==> src/rtl/glb.svh <==
// Global address map shared by the RAM arbiter and anything that decodes RAM space.
// Purpose: base of the on-chip RAM window; addresses at or above it belong to the RAM.
// Latency/backpressure: not applicable (constants only).
`ifndef GLB_SVH
`define GLB_SVH

`define RAM_BASE_ADDR 14'h1000

`endif

==> src/rtl/xr_pkg.sv <==
// Shared types for the RAM arbiter slice.
// Latency: none (types and constants only).
// Backpressure: not applicable.
package xr_pkg;

    // Who owns the response slot in the cycle after a grant.
    typedef enum logic [2:0] {
        OWN_NONE  = 3'd0,
        OWN_I_RD  = 3'd1,
        OWN_D_RD  = 3'd2,
        OWN_I_ERR = 3'd3,
        OWN_D_ERR = 3'd4
    } owner_e;

    // Reset value of the round-robin pointer: data port wins first contention.
    localparam logic PRIO_D_RESET = 1'b1;

endpackage

==> src/rtl/rr_pick2.sv <==
// Two-way round-robin pick between instruction and data requesters.
// Latency: grant is combinational; pointer updates on the next rising edge.
// Backpressure: the losing requester simply holds its request until granted.
//
// Ports:
//   clk, rstb          - clock and synchronous active-low reset
//   req_i_i, req_d_i   - instruction / data requests (already reset-gated by caller)
//   gnt_i_o, gnt_d_o   - one-hot (or zero) grants
//   prio_d_o           - current pointer, 1 = data wins the next contention
module rr_pick2
    import xr_pkg::*;
(
    input  logic clk,
    input  logic rstb,
    input  logic req_i_i,
    input  logic req_d_i,
    output logic gnt_i_o,
    output logic gnt_d_o,
    output logic prio_d_o
);

    logic prio_d_q;
    logic prio_d_d;

    always_comb begin
        gnt_d_o  = req_d_i && (!req_i_i || prio_d_q);
        gnt_i_o  = req_i_i && !gnt_d_o;
        prio_d_d = prio_d_q;
        // Only a real contention moves the pointer, and it always swings to the loser.
        if (req_i_i && req_d_i) begin
            prio_d_d = ~prio_d_q;
        end
    end

    always_ff @(posedge clk) begin
        if (!rstb) begin
            prio_d_q <= PRIO_D_RESET;
        end else begin
            prio_d_q <= prio_d_d;
        end
    end

    assign prio_d_o = prio_d_q;

endmodule

==> src/rtl/ram_arb.sv <==
// Arbitrates an instruction port and a data port onto one single-port RAM.
// Latency: grant and RAM command in the request cycle; read data/error one cycle later.
// Backpressure: requester holds req until gnt; the loser of a contention waits one cycle.
//
// Ports:
//   clk, rstb                          - clock, synchronous active-low reset
//   i_req/i_addr -> i_gnt/i_rvalid/i_err/i_rdata          - instruction (read-only) port
//   d_req/d_we/d_be/d_addr/d_wdata -> d_gnt/d_rvalid/d_err/d_rdata - data port
//   ram_en/ram_we/ram_be/ram_addr/ram_wdata, ram_rdata    - RAM side, read latency 1
`include "glb.svh"

module ram_arb
    import xr_pkg::*;
#(
    parameter int XLEN     = 32,
    parameter int ADDR_LEN = 14
) (
    input  logic                  clk,
    input  logic                  rstb,

    input  logic                  i_req,
    input  logic [ADDR_LEN-1:0]   i_addr,
    output logic                  i_gnt,
    output logic                  i_rvalid,
    output logic                  i_err,
    output logic [XLEN-1:0]       i_rdata,

    input  logic                  d_req,
    input  logic                  d_we,
    input  logic [XLEN/8-1:0]     d_be,
    input  logic [ADDR_LEN-1:0]   d_addr,
    input  logic [XLEN-1:0]       d_wdata,
    output logic                  d_gnt,
    output logic                  d_rvalid,
    output logic                  d_err,
    output logic [XLEN-1:0]       d_rdata,

    output logic                  ram_en,
    output logic                  ram_we,
    output logic [XLEN/8-1:0]     ram_be,
    output logic [ADDR_LEN-3:0]   ram_addr,
    output logic [XLEN-1:0]       ram_wdata,
    input  logic [XLEN-1:0]       ram_rdata
);

    localparam int                BEW  = XLEN / 8;
    localparam logic [ADDR_LEN-1:0] BASE = ADDR_LEN'(`RAM_BASE_ADDR);

    logic                gnt_i;
    logic                gnt_d;
    logic                prio_d;
    logic [ADDR_LEN-1:0] sel_addr;
    logic [ADDR_LEN-1:0] sel_off;
    logic                in_rng;
    logic                unused_off;
    owner_e              owner_q;
    owner_e              owner_d;

    // Requests are masked during reset so no grant or RAM strobe can escape.
    rr_pick2 u_pick (
        .clk      (clk),
        .rstb     (rstb),
        .req_i_i  (i_req && rstb),
        .req_d_i  (d_req && rstb),
        .gnt_i_o  (gnt_i),
        .gnt_d_o  (gnt_d),
        .prio_d_o (prio_d)
    );

    assign i_gnt = gnt_i;
    assign d_gnt = gnt_d;

    // Decode only the granted address; byte-offset bits are dropped.
    assign sel_addr   = gnt_d ? d_addr : i_addr;
    assign in_rng     = (sel_addr >= BASE);
    assign sel_off    = sel_addr - BASE;
    assign unused_off = ^{sel_off[1:0], prio_d};

    always_comb begin
        ram_en    = 1'b0;
        ram_we    = 1'b0;
        ram_be    = '0;
        ram_addr  = sel_off[ADDR_LEN-1:2];
        ram_wdata = '0;
        owner_d   = OWN_NONE;
        if (gnt_d) begin
            ram_wdata = d_wdata;
            if (in_rng) begin
                ram_en  = 1'b1;
                ram_we  = d_we;
                ram_be  = d_be;
                owner_d = d_we ? OWN_NONE : OWN_D_RD;
            end else begin
                owner_d = OWN_D_ERR;
            end
        end else if (gnt_i) begin
            if (in_rng) begin
                ram_en  = 1'b1;
                ram_be  = {BEW{1'b1}};
                owner_d = OWN_I_RD;
            end else begin
                owner_d = OWN_I_ERR;
            end
        end
    end

    always_ff @(posedge clk) begin
        if (!rstb) begin
            owner_q <= OWN_NONE;
        end else begin
            owner_q <= owner_d;
        end
    end

    // Responses are gated by rstb so a reset in the response cycle kills them.
    always_comb begin
        i_rvalid = 1'b0;
        i_err    = 1'b0;
        i_rdata  = '0;
        d_rvalid = 1'b0;
        d_err    = 1'b0;
        d_rdata  = '0;
        if (rstb) begin
            case (owner_q)
                OWN_I_RD: begin
                    i_rvalid = 1'b1;
                    i_rdata  = ram_rdata;
                end
                OWN_D_RD: begin
                    d_rvalid = 1'b1;
                    d_rdata  = ram_rdata;
                end
                OWN_I_ERR: begin
                    i_rvalid = 1'b1;
                    i_err    = 1'b1;
                end
                OWN_D_ERR: begin
                    d_rvalid = 1'b1;
                    d_err    = 1'b1;
                end
                default: ;
            endcase
        end
    end

endmodule

==> config.mk <==
export PLATFORM = ihp-sg13g2
export DESIGN_NAME = ram_arb
export DESIGN_NICKNAME = d
export VERILOG_FILES = /design/src/rtl/xr_pkg.sv /design/src/rtl/rr_pick2.sv /design/src/rtl/ram_arb.sv
export VERILOG_INCLUDE_DIRS = /design/src /design/src/rtl
export SDC_FILE = /design/constraint.sdc
export NUM_CORES = 1
export LEC_CHECK = 0
export BUFFER_PORTS_ARGS = -buffer_cell sg13g2_buf_2
export CAP_MARGIN = 0
export CORE_MARGIN = 20
export CORE_UTILIZATION = 29
export DETAILED_ROUTE_END_ITERATION = 6
export PLACE_DENSITY = 0.79
export REMOVE_ABC_BUFFERS = 1
export SLEW_MARGIN = 5
export SYNTH_ARGS = -nofsm -noshare
export SYNTH_HDL_FRONTEND = slang
export SYNTH_SLANG_ARGS = --single-unit
==> constraint.sdc <==
create_clock -name clk -period 1.1 [get_ports clk]
set_clock_uncertainty 0.05 [all_clocks]
set_input_delay 0.055 -clock clk [delete_from_list [all_inputs] [get_ports clk]]
set_output_delay 0.055 -clock clk [all_outputs]
set_load 0.01 [all_outputs]
### Yosys cells after proc, flatten, opt, wreduce, memory -nomap -nowiden

Index checks and enable logic that the tools add are counted.

| storage, ports and cells | value |
|---|---|
| word-level logic and storage cells | 47 |
| input bits | 101 |
| output and inout port bits | 120 |
| bits in registers | 4 |

| operators by class | value |
|---|---|
| mux-type cells | 28 |
| bitwise logic cells | 1 |
| $lt $le $gt $ge | 1 |
| reduce and logical (&&, ||, !) cells | 10 |
| add/sub/neg operators | 1 |
| equal/unequal tests | 4 |

Operators by type and width:

| operator | number |
|---|---|
| $mux 32 | 5 |
| $mux 4 | 4 |
| $ge 14x13->1 const B | 1 |
| $mux 14 | 1 |
| $sub 14x13->14 const B | 1 |
| $mux 1 | 13 |
| $eq 3x2->1 const B | 2 |
| $mux 2 | 3 |
| $mux 3 | 2 |
| $logic_and 1x1->1 | 5 |
| $reduce_or 2->1 | 2 |
| $eq 3x1->1 const B | 1 |
| $eq 3x3->1 const B | 1 |
| $logic_not 1->1 | 2 |
| $logic_or 1x1->1 | 1 |
| $not 1->1 | 1 |

### Depth between registers and ports, before layout

| logic depth | value |
|---|---|
| depth after elaboration | 9 |
| depth in mapped cells | 5 |
| gate-level depth less buffers | 4 |

### Hierarchy

A second synthesis with hierarchy kept.

| unflattened totals | value |
|---|---|
| cells, all modules | 170 |
| area, all modules | 1847.1 µm² |

By module, submodules not included:

| module | times used | seq. area each (µm²) | area an instance (µm²) | cells each |
|---|---|---|---|---|
| ram_arb | 1 | 147.0 | 1727.3 | 161 |
| rr_pick2 | 1 | 49.0 | 119.8 | 9 |

### Worst setup path after synthesis

No wires, ideal clock.

| path | value |
|---|---|
| path kind | register to output |
| start | register u_pick.prio_d_q (netlist: u_pick.prio_d_o) |
| end | output port ram_addr[10] |
| arrival time | 820 ps |
| cell stages (with the launch flop) | 6 |
| path slack | 175 ps |
| required time | 995 ps |
| path buffers | 1 |
| cell sequence | dfrbpq_1 nand2b_1 nand3_1 inv_4 buf_8 mux2_1 |

| on the way | value |
|---|---|
| cells in the longest elaborated chain, start to end | 4 |

Ends and longest elaborated chain:

| what | line | text |
|---|---|---|
| start: declaration | rr_pick2.sv:22 | `logic prio_d_q;` |
| start signal: assignment | rr_pick2.sv:39 | `prio_d_q <= prio_d_d;` |
| $logic_or 1x1->1 | rr_pick2.sv:26 | `gnt_d_o = req_d_i && (!req_i_i \|\| prio_d_q);` |
| $logic_and 1x1->1 | rr_pick2.sv:26 |  |
| $mux 14 | ram_arb.sv:74 | `assign sel_addr = gnt_d ? d_addr : i_addr;` |
| $sub 14x13->14 | ram_arb.sv:76 | `assign sel_off = sel_addr - BASE;` |
| end: declaration | ram_arb.sv:41 | `output logic [ADDR_LEN-3:0] ram_addr,` |

No other way between the ends.

### Final worst setup path

| path | value |
|---|---|
| start | register u_pick.prio_d_q (netlist: u_pick.prio_d_o) |
| end | output port ram_addr[3] |

The elaborated chain is that of the path after synthesis.

==> out/metrics.cfg <==
[status]
status = finished, violations left
violations = setup timing

[cells_and_area]
multiInputGateArea_um2 = 1417
num-nets-final = 516
final-seq-area_um2 = 199.6
synthToLayoutAreaGrowth_pct = 129.5
final_area_um2 = 4273
diodes = 0
fillCellCount = 306
utilization = 0.7093
drive_gt1_frac = 0.6102

[floorplan]
taps = 0
dieArea_um2 = 14430
start_util = 0.3090
core_area_um2 = 6024
die_y_um = 120.1
rows = 20
fp.dieW_um = 120.1
ioPinCount = 221

[cts]
ctsHoldBuffers = 0
cts.reportedPaths.clkPinSlew_ps = 30
cts_inserted_buffers = 3
cts_tree = built
clockBufferDepth = 2
h-tree-depth = 1
clk_latency_ps = 150
cts_root_buffer = buf_4
cts_sinks = 4

[timing]
clock.fmax_mhz = 875.6
relSlewSlack = 0.9137
setup_violations = 37
finalHoldViolCount = 0
drv_slew = 0
min_period_ps = 1142
holdWs_ps = 37.77
tightest_slew_ps = 216.3
rsz0062_at_grt = true
drv_fanout = 0
period_share = 1.038
setup_slack_ps = -42.07

[placed_design]
dp_hpwl_um = 10660
place.gp.congestion = 0.7213
dpl_worst_slack_ps = 35.01
place_area_um2 = 3850
io_buffers = 216

[pwr]
seqPwrFrac = 0.246
powerDensity_nw_per_um2 = 198.0
internal-power_uw = 597.4
clockPowerShare = 0.159
p_sw_frac = 0.2939
pwr-share-comb = 0.595
peakVddDrop_uv = 1115
p_sw_uw = 248.7
leakagePower_uw = 0.1559

[route]
metal4_length_um = 45
drtPass1Iterations = 4
vias = 1853
drc = 0
avgViaCountPerCell = 4.487
routed_wirelength_um = 11830
drt-initial-drc-count = 71
wire_per_inst_um = 28.64
drt-metal2-wl_um = 4177
drtAntennaViolNets = 0
wl_metal3_um = 7605

[global_route]
grt_usage = 0.1058
grt_max_degree = 9
grt_pass1_wl_um = 15650
grt_pass1_vias = 1897
antenna_found_initial = 0
gr-total-overflow = 0

[worst_setup_path]
worst_setup_path_end_kind = output port
start_kind = flip-flop
cp_max_fo = 8
r2r_cells = 5
worstPathArrival_ps = 1040
worstSetupPathType = reg2out
critPathRequiredTime_ps = 1000

[synth]
ys.flop_type = dfrbpq_1
syn_inst = 162
netlist_top_cells_count = 98 x and2_1, 12 x mux2_1, 7 x buf_8
synth-seq-area-share = 0.1053
yosys.area.top_type_share = 0.4776
synth_area_um2 = 1862
yosysMostFrequentCell = and2_1
yosys_warnings = 1
synth_largest_area_cell = and2_1
synth_cell_types = 23
synth.area.top_cells = and2_1 48%, mux2_1 12%, dfrbpq_1 11%
ys_ff_latch = 4
syn_avg_cell_area_um2 = 11.49

[min_path]
min_path_cells = 2
hold_path_class = in2reg

[flow_run]
drv_cap = 0

-- through the flow --
stage / power, uW / cells / TNS [ps]
after CTS: 827.7 / 406 / -406.5
after global routing: 894.9 / 413 / -6967
after floorplan: 365.1 / 154 / -2902
after global placement: 641.8 / 395 / 0
after detailed placement: 650.0 / 395 / 0
final: 846.2 / 413 / -799.2
-- cell families (layout without fill, tap and decap cells) --
family          count (synthesis)  count (layout)  synth area share
simple gates                  118             118            0.5819
buf+inv                        19             267            0.1345
mux                            12              12            0.1170
compound gates                  5               5           0.03411
flops                           4               4            0.1053
xor+xnor                        3               3           0.02339
other cells                     1               4          0.003899
-- power groups by stage --
stage	Clock [uW]	Combinational, uW	Sequential (uW)
6_report	135	503	208
5_1_grt	149	537	209
4_1_cts	138	481	208
3_5_place_dp	0	441	209
3_3_place_gp	0	433	209
2_1_floorplan	0	157	208
-- worst paths after layout --
| kind | startpoint | end | slack, ps |
|---|---|---|---|
| worst min-delay path | rstb | u_pick.prio_d_o$_SDFFE_PN1P_ | 40 |
| worst min register to register | u_pick.prio_d_o$_SDFFE_PN1P_ | u_pick.prio_d_o$_SDFFE_PN1P_ | 370 |
| worst max register to register | u_pick.prio_d_o$_SDFFE_PN1P_ | owner_q[1]$_SDFF_PN0_ | 200 |
| worst max-delay path | u_pick.prio_d_o$_SDFFE_PN1P_ | ram_addr[3] | -40 |
-- critical path: stages, from the launching register on --
cell and delay [ps]:
dfrbpq_2 180, nand2b_1 80, nand3_1 160, inv_4 100
buf_8 110, mux2_1 160, buf_2 100
-- area by class of cell --
class / instances / area share
sequential: 4 / 0.04671
clock buffer: 3 / 0.01019
timing repair buffer: 256 / 0.5915
inverter: 8 / 0.01316
multi-input combinational: 138 / 0.3316
tie: 4 / 0.006794
-- flip-flops by register name, indices dropped and copies added (netlist names) --
register and count:
owner_q 3, u_pick.prio_d_o 1
-- layout by cell type, fill, tap and decap left out, drive strengths merged, types with 2 or more instances in the layout --
cell / count
or2: 3
nor4: 3
xnor2: 2
a21o: 5
nor2: 6
inv: 8
and2: 98
nand2: 3
mux2: 12
dfrbpq: 4
buf: 259
tiehi: 4
-- layer usage --
metal   vias to the layer above  global-route usage  share of wire
Metal5                        -                   0              0
Metal4                        0                   0         0.0038
Metal3                       10              0.2314           0.64
Metal2                      843              0.1833           0.35
Metal1                     1000                   -              -
-- what timing repair did --
action / CTS / global route
setup buffers: 8 / 8
hold endpoints to repair: 0 / 0
endpoints found under the setup margin: 89 / 105
resized for setup: 27 / 18
pin swaps: 10 / 44
Note: power is estimated with default switching activity, not from simulation.
